===== config.mk =====
export PLATFORM = ihp-sg13g2
export DESIGN_NAME = inv_mxcol_seq
export DESIGN_NICKNAME = d
export VERILOG_FILES = /design/src/rtl/inv_mxcol_seq.sv
export SDC_FILE = /design/constraint.sdc
export NUM_CORES = 1
export LEC_CHECK = 0
export ABC_AREA = 1
export BUFFER_PORTS_ARGS = -buffer_cell sg13g2_buf_2
export CELL_PAD_IN_SITES_DETAIL_PLACEMENT = 0
export CELL_PAD_IN_SITES_GLOBAL_PLACEMENT = 1
export CORE_MARGIN = 22
export CORE_UTILIZATION = 44
export DETAILED_ROUTE_END_ITERATION = 8
export PLACE_DENSITY = 0.76
export SLEW_MARGIN = 20
export SYNTH_ARGS = -nofsm -noshare
export SYNTH_HDL_FRONTEND = slang
export SYNTH_SLANG_ARGS = --single-unit

===== constraint.sdc =====
create_clock -name clk -period 0.9 [get_ports clk]
set_input_delay 0.045 -clock clk [delete_from_list [all_inputs] [get_ports clk]]
set_output_delay 0.045 -clock clk [all_outputs]
set_load 0.05 [all_outputs]

===== src/rtl/inv_mxcol_seq.sv =====
// rtl/inv_mxcol_seq.sv - sequential S-AES inverse MixColumns, matrix [[9,2],[2,9]] over GF(2^4)
`timescale 1ns/1ps
module inv_mxcol_seq #(
  parameter bit COL_SERIAL = 1'b1
) (
  input  logic        clk,
  input  logic        rst_n,
  input  logic        in_valid,
  output logic        in_ready,
  input  logic [15:0] state_in,
  output logic        out_valid,
  input  logic        out_ready,
  output logic [15:0] state_out,
  output logic        busy
);

  typedef enum logic [2:0] {IDLE, COL0, COL1, COMP, DONE} state_t;

  state_t      state_q;
  logic [15:0] st_q;
  logic [15:0] res_q;
  logic [15:0] res_d;
  logic [15:0] state_out_q;
  logic        in_ready_q;
  logic        out_valid_q;
  logic        busy_q;

  function automatic logic [3:0] xtime(input logic [3:0] a);
    xtime = {a[2:0], 1'b0} ^ (a[3] ? 4'h3 : 4'h0);
  endfunction

  function automatic logic [3:0] mul2(input logic [3:0] a);
    mul2 = xtime(a);
  endfunction

  function automatic logic [3:0] mul9(input logic [3:0] a);
    mul9 = xtime(xtime(xtime(a))) ^ a;
  endfunction

  // Nibble packing {s00,s01,s10,s11}: column 0 = [15:12]/[7:4], column 1 = [11:8]/[3:0].
  logic [3:0] c0_top, c0_bot, c1_top, c1_bot;
  always_comb begin
    c0_top = mul9(st_q[15:12]) ^ mul2(st_q[7:4]);
    c0_bot = mul2(st_q[15:12]) ^ mul9(st_q[7:4]);
    c1_top = mul9(st_q[11:8])  ^ mul2(st_q[3:0]);
    c1_bot = mul2(st_q[11:8])  ^ mul9(st_q[3:0]);
  end

  always_comb begin
    res_d = res_q;
    case (state_q)
      COL0: begin
        res_d[15:12] = c0_top;
        res_d[7:4]   = c0_bot;
      end
      COL1: begin
        res_d[11:8]  = c1_top;
        res_d[3:0]   = c1_bot;
      end
      COMP: res_d = {c0_top, c1_top, c0_bot, c1_bot};
      default: ;
    endcase
  end

  always_ff @(posedge clk or negedge rst_n) begin
    if (!rst_n) begin
      state_q     <= IDLE;
      st_q        <= 16'h0000;
      res_q       <= 16'h0000;
      state_out_q <= 16'h0000;
      in_ready_q  <= 1'b1;
      out_valid_q <= 1'b0;
      busy_q      <= 1'b0;
    end else begin
      res_q <= res_d;
      case (state_q)
        IDLE: begin
          if (in_valid) begin
            st_q       <= state_in;
            state_q    <= COL_SERIAL ? COL0 : COMP;
            in_ready_q <= 1'b0;
            busy_q     <= 1'b1;
          end
        end
        COL0: state_q <= COL1;
        COL1, COMP: begin
          // The output register only ever sees a complete result.
          state_out_q <= res_d;
          out_valid_q <= 1'b1;
          state_q     <= DONE;
        end
        DONE: begin
          if (out_ready) begin
            out_valid_q <= 1'b0;
            in_ready_q  <= 1'b1;
            busy_q      <= 1'b0;
            state_q     <= IDLE;
          end
        end
        default: begin
          state_q     <= IDLE;
          in_ready_q  <= 1'b1;
          out_valid_q <= 1'b0;
          busy_q      <= 1'b0;
        end
      endcase
    end
  end

  assign in_ready  = in_ready_q;
  assign out_valid = out_valid_q;
  assign state_out = state_out_q;
  assign busy      = busy_q;

endmodule


Word-level counts from Yosys, hierarchy flattened:

Cells that the tools add are included.

* word-level logic and storage cells: 70
* flip-flop bits (word level): 54
* output and inout bits: 19
* bits of input ports: 20

* bitwise gates (word level): 22
* multiplexer cells: 26
* eq/ne operators: 6
* reductions and logical operators: 9

Operator list (count)
* $xor A4 B2 Y4: 12
* $xor A4 B4 Y4: 8
* $mux W2: 12
* $mux W4: 4
* $pmux W3 S4: 1
* $pmux W1 S3: 3
* $eq A3 B2 Y1 const B: 2
* $mux W3: 2
* $reduce_and A2 Y1: 3
* $reduce_or A2 Y1: 3
* $mux W1: 4
* $ne A2 B2 Y1 const B: 2
* $eq A3 B1 Y1 const B: 1
* $eq A3 B3 Y1 const B: 1
* $logic_not A3 Y1: 1
* $reduce_and A3 Y1: 1
* $reduce_or A3 Y1: 1
* $not A1 Y1: 2

Longest topological paths before layout:

Gate-level depths: netlist of the first run.

* depth after elaboration: 9
* mapped depth: 8
* gate-level depth less buffers: 7

Least setup slack after synthesis of the first run:

No wires, ideal clock.

* path type: flip-flop to flip-flop
* start point: register state_q[2]
* end point: register st_q[14]
* period minus slack after synthesis: 0.818 ns
* data required time: 0.778 ns
* path slack: 0.082 ns
* cell stages (with the launch flop): 6
* setup time: 0.122 ns
* arrival time: 0.696 ns
* path buffers: 2
* cell sequence: dfrbpq_1 > inv_8 > nand3_1 > buf_4 > buf_4 > mux2_1

* longest elaborated chain between the ends: 2

Ends and longest elaborated chain
* start, declared: line 19 `state_t state_q;`
* start signal, assigned: line 80 `state_q <= COL_SERIAL ? COL0 : COMP;`
* $logic_not A3 Y1: line 76 `case (state_q)`
* $reduce_and A2 Y1 (no line)
* end signal, assigned: line 79 `st_q <= state_in;`
* end, declared: line 20 `logic [15:0] st_q;`

Every way passes these cells.
A chain may end at the register's enable or synchronous reset.

Final worst setup path of the first run:

* start point: register state_q[1]
* end point: register st_q[2]

Same word-level chain as after synthesis.

==> impl_metrics.json, run 1 <==
{
  "status": "complete, no violations",
  "drive_above_1_share_pct": 27.5,
  "core_area_um2": 8450,
  "htree_levels": 3,
  "syn2layout_area_growth_pct": 28.5,
  "ir_worst_vdd_mv": 11.3,
  "internal_power_mw": 6.09,
  "min_path_type": "in2reg",
  "dp_cells": 264,
  "busiest_layer": "Metal2",
  "ios": 39,
  "ys_seq_area_share_pct": 61.3,
  "crit_type": "reg2reg",
  "final_nets": 320,
  "grt_use_metal2_pct": 12.7,
  "synth_nets": 229,
  "worstSkewPairLatency_ns": 0.23,
  "finalNonFillerCells": 298,
  "drv_cap": 0,
  "ys_types": 24,
  "cp_slowest_stage_delay_ns": 0.20,
  "use_metal3_pct": 7.17,
  "grt_pass1_vias": 1553,
  "finalSetupTns_ns": 0,
  "postLayoutCoreUtil_pct": 58.4,
  "die_x_um": 137,
  "sequentialPowerShare_pct": 53.9,
  "die_y_um": 137,
  "power.switching_mw": 2.57,
  "drv_fanout": 0,
  "slew_viol_final": 0,
  "fmax_mhz": 1140,
  "p_comb_share_pct": 36.8,
  "p_leak_nw": 250,
  "netlist_area_um2": 3840,
  "clock_sinks": 48,
  "gp_congestion": 0.494,
  "slowest_stage": "dfrbpq_2",
  "cp.arrival_ns": 0.99,
  "routed_via_density": 5.07,
  "final_antenna_net_count": 0,
  "hold_violations": 0,
  "grt_max_degree": 9,
  "critPathRequiredTime_ns": 1.01,
  "path_cells": "nor2_2 -> nand3_1 -> buf_8 -> buf_16 -> mux2_1",
  "finalCritPeriodShare_pct": 97.7,
  "wl_um": 6390,
  "hpwl_um": 4750,
  "cts_root_buffer": "buf_4",
  "r2r_slack_ns": 0.02,
  "dr.pass1.iters": 4,
  "post_drt_wl_per_cell_um": 21.4,
  "initialDrtViolationCount": 61,
  "critPathLaunchType": "flop",
  "syn_inst": 209,
  "port_buffers": 38,
  "tightest_slew_ns": 0.230,
  "syn_avg_cell_area_um2": 18.4,
  "grtUsageTotal_pct": 4.80,
  "min_period_ns": 0.880,
  "numCtsBuffers": 9,
  "clockPowerShare_pct": 9.2,
  "p_sw_share_pct": 29.7,
  "grt_setup_unrepaired": "yes",
  "slew-limit-headroom_pct": 90.8,
  "finClkSkew_ns": 0.00170,
  "antenna_found_initial": 0,
  "num_tap_cells": 0,
  "fill_cells": 467,
  "yosysWarnings": 1,
  "gr-total-overflow": 0,
  "crit_path_max_fanout": 7,
  "cts_tree": "built",
  "setup_viol": 0,
  "die-area_um2": 18900,
  "vias": 1511,
  "worst_setup_path_end_kind": "flop",
  "core.rowCount": 24,
  "cellPowerDensity_nw_per_um2": 1760,
  "drc": 0,
  "cts_buffer_depth": 2,
  "clkTransAtPathRegs_ns": 0.04,
  "antenna_cells": 0,
  "grt_pass1_wl_um": 9970,
  "metal4_usage_pct": 0,
  "synth-seq-cells": 48,
  "initial_core_util_pct": 45.4
}
path summary, 6_finish.rpt:
| kind | depth (start not counted) | end | startpoint |
|---|---|---|---|
| min | 3 | state_q[2] | out_ready |
| max in group asynchronous | 2 | out_valid | rst_n |
| max | 5 | st_q[2] | state_q[1] |
| min in group asynchronous | 1 | st_q[15] | rst_n |
| max reg2reg | 5 | st_q[2] | state_q[1] |
| min reg2reg | 1 | state_q[1] | state_q[1] |
Yosys cell counts:
cell / number / share of area, %
xnor2_1: 2 / 0.76
a21oi_1: 15 / 3.5
o21ai_1: 10 / 2.4
mux2_1: 11 / 5.2
nand4_1: 4 / 1.1
and2_1: 6 / 1.4
inv_4: 1 / 0.28
a21oi_2: 1 / 0.38
dfrbpq_1: 48 / 61
nand3b_1: 1 / 0.33
nand3_1: 15 / 3.5
inv_8: 1 / 0.47
a21o_1: 1 / 0.33
buf_8: 2 / 1.2
nand2_1: 33 / 6.2
nand2b_1: 2 / 0.47
xor2_1: 3 / 1.1
nor2_2: 1 / 0.28
inv_2: 1 / 0.19
buf_2: 4 / 0.95
buf_4: 2 / 0.76
inv_1: 23 / 3.3
nand2_2: 3 / 0.85
nor2_1: 19 / 3.6
cell type report:
| cell class | count | area, um2 | area share (%) |
|---|---|---|---|
| clock buffers | 9 | 131 | 2.65 |
| inverters | 26 | 161 | 3.28 |
| multi-input cells | 127 | 1230 | 25.0 |
| repair buffers | 88 | 1050 | 21.3 |
| flip-flops and latches | 48 | 2360 | 47.8 |
cells by family (layout without fill, tap and decap cells):
group                  after synthesis  in the layout  share of synthesized area, %
AO/OA/AOI/OAI                       27             27                          6.62
flip-flops                          48             48                          61.3
AND/OR/NAND/NOR                     84             84                          17.9
XOR/XNOR                             5              5                          1.89
buffers and inverters               34            123                          7.14
multiplexers                        11             11                          5.20
power by group through the flow:
| stage | Clock (mW) | Sequential (mW) | Combinational [mW] |
|---|---|---|---|
| after floorplan | 0 | 5.23 | 1.57 |
| after global placement | 0 | 4.69 | 2.93 |
| after detailed placement | 0 | 4.71 | 2.95 |
| after CTS | 0.831 | 4.69 | 3.02 |
| after global routing | 0.920 | 4.74 | 3.50 |
| final | 0.800 | 4.67 | 3.19 |
flip-flops by register name, indices dropped and copies added (netlist names):
register and count:
st_q 16, state_out 16, in_ready 1, res_q 10, out_valid 1, state_q 3, busy 1
placed cells by master, fill, tap and decap left out:
cell type,n
a21o_1,1
a21oi_1,15
a21oi_2,1
and2_1,6
buf_1,15
buf_16,1
buf_2,46
buf_4,11
buf_8,8
dfrbpq_1,45
dfrbpq_2,3
dlygate4sd3_1,16
inv_1,23
inv_2,1
inv_4,1
inv_8,1
mux2_1,11
nand2_1,33
nand2_2,3
nand2b_1,2
nand3_1,15
nand3b_1,1
nand4_1,4
nor2_1,14
nor2_2,6
o21ai_1,10
xnor2_1,2
xor2_1,3
layer usage:
layer   routed length, um  vias to the layer above  part of all wire, %
Metal5                  0                        -                    0
Metal4                 19                        0                 0.30
Metal3               2660                        4                   42
Metal2               3710                      618                   58
Metal1                  -                      889                    -
through the flow:
step	hold slack [ns]	area, um2	power (mW)	setup WS, ns
after global placement	0.221	4370	7.62	0.00945
after global routing	0.0255	4930	9.16	-0.0467
final	0.0383	4930	8.66	0.0205
after detailed placement	0.223	4370	7.66	0.00222
after floorplan	0.142	3840	6.80	0.0819
after CTS	0.00167	4740	8.54	0.00268
worst max-delay path: cells and delay by family (launching register included):
kind	cells	cell delay (ns)
flip-flops	1	0.20
buffers and inverters	2	0.21
AND/OR/NAND/NOR	2	0.23
multiplexers	1	0.13
what timing repair did:
| item | in CTS | in global routing |
|---|---|---|
| endpoints found under the hold margin | 13 | 3 |
| setup buffers | 2 | 7 |
| hold buffers | 13 | 3 |
| endpoints found under the setup margin | 9 | 21 |
| pin swaps | 2 | 2 |
| resized for setup | 3 | 15 |
No activity file was read; power rests on OpenSTA's default activity.
==> run 2: changes to the inputs <==
--- a/config.mk
+++ b/config.mk
@@ -5,14 +5,15 @@
 export SDC_FILE = /design/constraint.sdc
 export NUM_CORES = 1
 export LEC_CHECK = 0
-export ABC_AREA = 1
+export ABC_AREA = 0
 export BUFFER_PORTS_ARGS = -buffer_cell sg13g2_buf_2
 export CELL_PAD_IN_SITES_DETAIL_PLACEMENT = 0
 export CELL_PAD_IN_SITES_GLOBAL_PLACEMENT = 1
 export CORE_MARGIN = 22
 export CORE_UTILIZATION = 44
+export CTS_CLUSTER_DIAMETER = 80
 export DETAILED_ROUTE_END_ITERATION = 8
-export PLACE_DENSITY = 0.76
+export PLACE_DENSITY = 0.75
 export SLEW_MARGIN = 20
 export SYNTH_ARGS = -nofsm -noshare
 export SYNTH_HDL_FRONTEND = slang
==> impl_metrics.json, run 2 <==
{
  "antenna_cells": 0,
  "ys_types": 21,
  "cts_root_buffer": "buf_4",
  "post_drt_wl_per_cell_um": 24.3,
  "worst_setup_path_end_kind": "flop",
  "timing.hold.ws_ns": 0.0203,
  "die_y_um": 134,
  "drive_above_1_share_pct": 26.2,
  "ios": 39,
  "synthDominantCellAreaShare_pct": 63.9,
  "num_tap_cells": 0,
  "synth-seq-cells": 46,
  "worstSkewPairLatency_ns": 0.23,
  "path_cells": "nor2b_2 -> buf_8 -> mux2_1",
  "synthXorXnorAreaFrac_pct": 6.58,
  "yosysWarnings": 1,
  "multi_input_area_um2": 1090,
  "antenna_found_initial": 0,
  "fmax_mhz": 1180,
  "critPathBufInv": 1,
  "synth_common_cells": "dfrbpq_1, mux2_1, o21ai_1",
  "hpwl_um": 4320,
  "port_buffers": 38,
  "initial_core_util_pct": 45.5,
  "grtUsageTotal_pct": 4.46,
  "dr.pass1.iters": 4,
  "drv_fanout": 0,
  "cp_slowest_stage_delay_ns": 0.23,
  "wl_metal4_um": 38,
  "fill_cells": 430,
  "yosys.area_share.simple_pct": 6.43,
  "p_leak_nw": 239,
  "synth_nets": 171,
  "critPathLaunchType": "flop",
  "grt_pass1_wl_um": 8380,
  "slowest_stage": "dfrbpq_1",
  "grt_pass1_vias": 1315,
  "finClkSkew_ns": 0.00445,
  "crit_path_max_fanout": 8,
  "final_nets": 249,
  "drc": 0,
  "status": "complete, no violations",
  "slew_viol_final": 0,
  "fin_total_pwr_mw": 8.25,
  "gp_congestion": 0.504,
  "tightest_slew_ns": 0.217,
  "core_area_um2": 7760,
  "seqCellArea_um2": 2250,
  "syn_avg_cell_area_um2": 23.4,
  "clock_sinks": 46,
  "muxShareOfSynthArea_pct": 12.3,
  "drt-metal2-wl_um": 3240,
  "synth_flop_cell": "dfrbpq_1",
  "critPathRequiredTime_ns": 1.01,
  "core.rowCount": 23,
  "cellPowerDensity_nw_per_um2": 1890,
  "ys_seq_area_share_pct": 63.9,
  "die-area_um2": 17800,
  "gr-total-overflow": 0,
  "final_antenna_net_count": 0,
  "stdcell_area_um2": 4360,
  "wl_um": 5570,
  "setup_viol": 0,
  "final_cell_mix": "dfrbpq_1, buf_2, mux2_1",
  "slew-limit-headroom_pct": 91.3,
  "path_delay_family": "flip-flops",
  "min_period_ns": 0.848,
  "min_path_type": "in2reg",
  "vias": 1242,
  "dr_wl_metal3_um": 2290,
  "synth_comb_area_leader": "multiplexers",
  "htree_levels": 3,
  "grt_max_degree": 9,
  "synth_top_cell_by_area": "dfrbpq_1",
  "post_dp_cell_area_um2": 3930,
  "crit_type": "reg2reg",
  "final_common_cell": "dfrbpq_1",
  "finalCritPeriodShare_pct": 94.2,
  "cts_tree": "built",
  "syn2layout_area_growth_pct": 23.4,
  "cts_buffer_depth": 2,
  "ir_worst_vdd_mv": 15.7,
  "netlist_area_um2": 3530,
  "synth_area_leaders": "dfrbpq_1, mux2_1, xnor2_1, o21ai_1, nand2_1",
  "hold_violations": 0,
  "syn_inst": 151,
  "numCtsBuffers": 9,
  "die_x_um": 134,
  "initialDrtViolationCount": 57,
  "routed_via_density": 5.42,
  "cp.arrival_ns": 0.96,
  "drv_cap": 0,
  "clkTransAtPathRegs_ns": 0.04,
  "yosysMostFrequentCell": "dfrbpq_1",
  "synth-compound-area-share_pct": 5.60
}
## run 2: cell types whose count changed after synthesis, moves of 11 or more
cell,before,now
nand3_1,15,0
inv_1,23,12
a21oi_1,15,4
mux2_1,11,24
nor2_1,19,3
nand2_1,33,11
## run 2: kinds of logic after synthesis
kind of cell	count (synthesis)
buf+inv	18
flops	46
simple gates	26
xor+xnor	16
compound gates	21
mux	24
## run 2: report_power, final
group	switching (mW)	total, mW	internal [mW]
Combinational	1.56	2.94	1.37
Clock	0.424	0.797	0.374
Sequential	0.370	4.51	4.14
## run 2: worst paths after layout
path	startpoint	endpoint	slack, ns	depth (start not counted)
worst min register to register	state_out[10]	state_out[10]	0.29	2
max in group asynchronous	rst_n	st_q[14]	0.55	2
worst max-delay path	state_q[1]	state_out[12]	0.05	3
worst max register to register	state_q[1]	state_out[12]	0.05	3
min in group asynchronous	rst_n	state_out[9]	0.07	1
worst min-delay path	state_in[14]	st_q[14]	0.02	2
## run 2: area by class of cell
class,instances,share of cell area [%]
sequential,46,51.7
clock inverter,2,0.250
inverter,12,1.50
clock buffer,9,3.00
timing repair buffer,73,18.5
multi-input combinational,87,25.1
## run 2: layer usage
metal / part of all wire, % / vias up / GRT usage (%)
Metal1: - / 688 / -
Metal2: 58 / 546 / 12.1
Metal3: 41 / 8 / 6.45
Metal4: 0.68 / 0 / 0
Metal5: 0 / - / 0
## run 2: repair_timing
item                                    CTS  global route
hold endpoints to repair                  9             6
endpoints found under the setup margin    0            17
resized for setup                         0             4
setup buffers                             0             4
hold buffers                              9             6
## run 2: stage by stage
stage,TNS (ns),std cells,setup WS [ns],util (%)
CTS,0,219,0.0127,54.3
global route,-0.00424,229,-0.00424,56.1
floorplan,0,151,0.0682,-
detailed placement,0,199,0.0239,50.6
global placement,0,199,0.0682,50.6
finish,0,229,0.0520,56.1
## run 2: worst reg2reg max path: cells and delay by family, from the launching register on
kind                   cells  stage delay, ns
buffers and inverters      1            0.13
DFF                        1            0.23
and+or+nand+nor            1            0.21
muxes                      1            0.16
==> run 3: changes to the inputs <==
--- a/config.mk
+++ b/config.mk
@@ -14,6 +14,7 @@
 export CTS_CLUSTER_DIAMETER = 80
 export DETAILED_ROUTE_END_ITERATION = 8
 export PLACE_DENSITY = 0.75
+export SETUP_SLACK_MARGIN = 0.4
 export SLEW_MARGIN = 20
 export SYNTH_ARGS = -nofsm -noshare
 export SYNTH_HDL_FRONTEND = slang
==> constraint.sdc (replaced) <==
create_clock -name clk -period 0.8 [get_ports clk]
set_input_delay 0.04 -clock clk [delete_from_list [all_inputs] [get_ports clk]]
set_output_delay 0.04 -clock clk [all_outputs]
set_load 0.05 [all_outputs]
==> impl_metrics.json, run 3 (synthesized netlist as in run 2, its figures left out) <==
{
  "status": "finished with violations",
  "violations": "hold timing",
  "ios": 39,
  "slowest_stage": "dfrbpq_2",
  "finalSetupTns_ns": 0,
  "crit_path_max_fanout": 8,
  "cellPowerDensity_nw_per_um2": 2240,
  "vias": 1348,
  "clkTransAtPathRegs_ns": 0.05,
  "hold_violations": 7,
  "whs_endpoint": "st_q[1]",
  "fill_cells": 393,
  "slew_viol_final": 0,
  "antenna_cells": 0,
  "hpwl_um": 4450,
  "final_nets": 274,
  "port_buffers": 38,
  "initialDrtViolationCount": 60,
  "post_dp_cell_area_um2": 4020,
  "grt_pass1_wl_um": 9850,
  "gp_congestion": 0.491,
  "grt_max_degree": 9,
  "grt_setup_unrepaired": "yes",
  "clock_sinks": 46,
  "cts_buffer_depth": 2,
  "cts_root_buffer": "buf_4",
  "critPathLaunchType": "flop",
  "final_common_cell": "buf_1",
  "rr_worst_depth": 4,
  "setup_slack_ns": 0.0000871,
  "antenna_found_initial": 0,
  "die_x_um": 134,
  "dp_cells": 206,
  "final_antenna_net_count": 0,
  "r2r_slack_ns": 0.00009,
  "die_y_um": 134,
  "critPathRequiredTime_ns": 0.92,
  "initial_core_util_pct": 45.5,
  "drc": 0,
  "crit_type": "reg2reg",
  "fmax_mhz": 1250,
  "cp.arrival_ns": 0.92,
  "timing.hold.ws_ns": -0.00755,
  "wl_metal4_um": 104,
  "stdcell_area_um2": 4880,
  "final_cell_mix": "buf_1, buf_8, dfrbpq_2",
  "gr-total-overflow": 0,
  "worstSkewPairLatency_ns": 0.23,
  "grt_pass1_vias": 1484,
  "cp_slowest_stage_delay_ns": 0.20,
  "dpl_worst_slack_ns": -0.0165,
  "setup_viol": 0,
  "fin_total_pwr_mw": 10.9,
  "finalCritPeriodShare_pct": 100,
  "drv_cap": 0,
  "slew-limit-headroom_pct": 90.5,
  "num_tap_cells": 0,
  "core_area_um2": 7760,
  "path_cells": "buf_2 -> nor2b_2 -> buf_8 -> mux2_1",
  "min_path_type": "in2reg",
  "finClkSkew_ns": 0.00646,
  "routed_via_density": 5.20,
  "worst_setup_path_end_kind": "flop",
  "dr_wl_metal3_um": 2420,
  "tightest_slew_ns": 0.237,
  "htree_levels": 3,
  "grtUsageTotal_pct": 5.26,
  "numCtsBuffers": 9,
  "min-delay-start": "state_in[1]",
  "cts_tree": "built",
  "r2r-end": "state_out[7]",
  "syn2layout_area_growth_pct": 38.4,
  "ir_worst_vdd_mv": 15.8,
  "dr.pass1.iters": 4,
  "die-area_um2": 17800,
  "finalNonFillerCells": 259,
  "wl_um": 6390,
  "post_drt_wl_per_cell_um": 24.7,
  "core.rowCount": 23,
  "drive_above_1_share_pct": 40.2,
  "drt-metal2-wl_um": 3870,
  "timing.rr.start": "state_q[2]",
  "min_period_ns": 0.800,
  "min_path_cells": 2,
  "drv_fanout": 0,
  "p_leak_nw": 219
}
## run 3: layout make-up
type	instances	area (um2)	share of cell area [%]
multi-input combinational	87	1130	23.2
sequential	46	2300	47.1
timing repair buffer	98	1200	24.6
inverter	12	70.8	1.45
clock buffer	14	167	3.42
clock inverter	2	10.9	0.223
## run 3: how the worst max path moves through the flow
| stage | from | end | slack (ns) | depth (start not counted) |
|---|---|---|---|---|
| 2_1_floorplan | state_q[2] | state_out[6] | 0.03 | 6 |
| 3_3_place_gp | st_q[6] | state_out[5] | 0.01 | 4 |
| 3_5_place_dp | st_q[6] | state_out[5] | -0.02 | 4 |
| 4_1_cts | state_q[2] | state_out[4] | 0.01 | 4 |
| 5_1_grt | st_q[13] | state_out[12] | -0.07 | 4 |
| 6_report | state_q[2] | state_out[7] | 0.00009 | 4 |
## run 3: metal layers
layer | part of all wire, % | up-vias | global-route usage (%)
Metal4 | 1.6 | 0 | 0
Metal3 | 38 | 19 | 7.41
Metal2 | 61 | 583 | 14.5
Metal5 | 0 | - | 0
Metal1 | - | 746 | -
## run 3: per-stage QoR
stage / hold slack (ns) / util (%)
4_1_cts: -0.0189 / 61.4
3_3_place_gp: 0.232 / 51.8
2_1_floorplan: 0.137 / -
5_1_grt: -0.0343 / 62.9
6_report: -0.00755 / 62.9
3_5_place_dp: 0.233 / 51.8
## run 3: power by group
group          switching [mW]  internal, mW
clock                   0.516         0.491
combinational            2.10          2.58
sequential              0.474          4.77
## run 3: repair_timing
action	CTS	global route
hold endpoints to repair	14	16
setup buffers	29	8
resized for setup	64	12
endpoints found under the setup margin	65	65
pin swaps	12	10
## run 3: worst max-delay path: cells and delay by family (launching register included)
kind	cells	cell delay [ns]
buffers and inverters	2	0.21
DFF	1	0.20
and+or+nand+nor	1	0.12
muxes	1	0.16
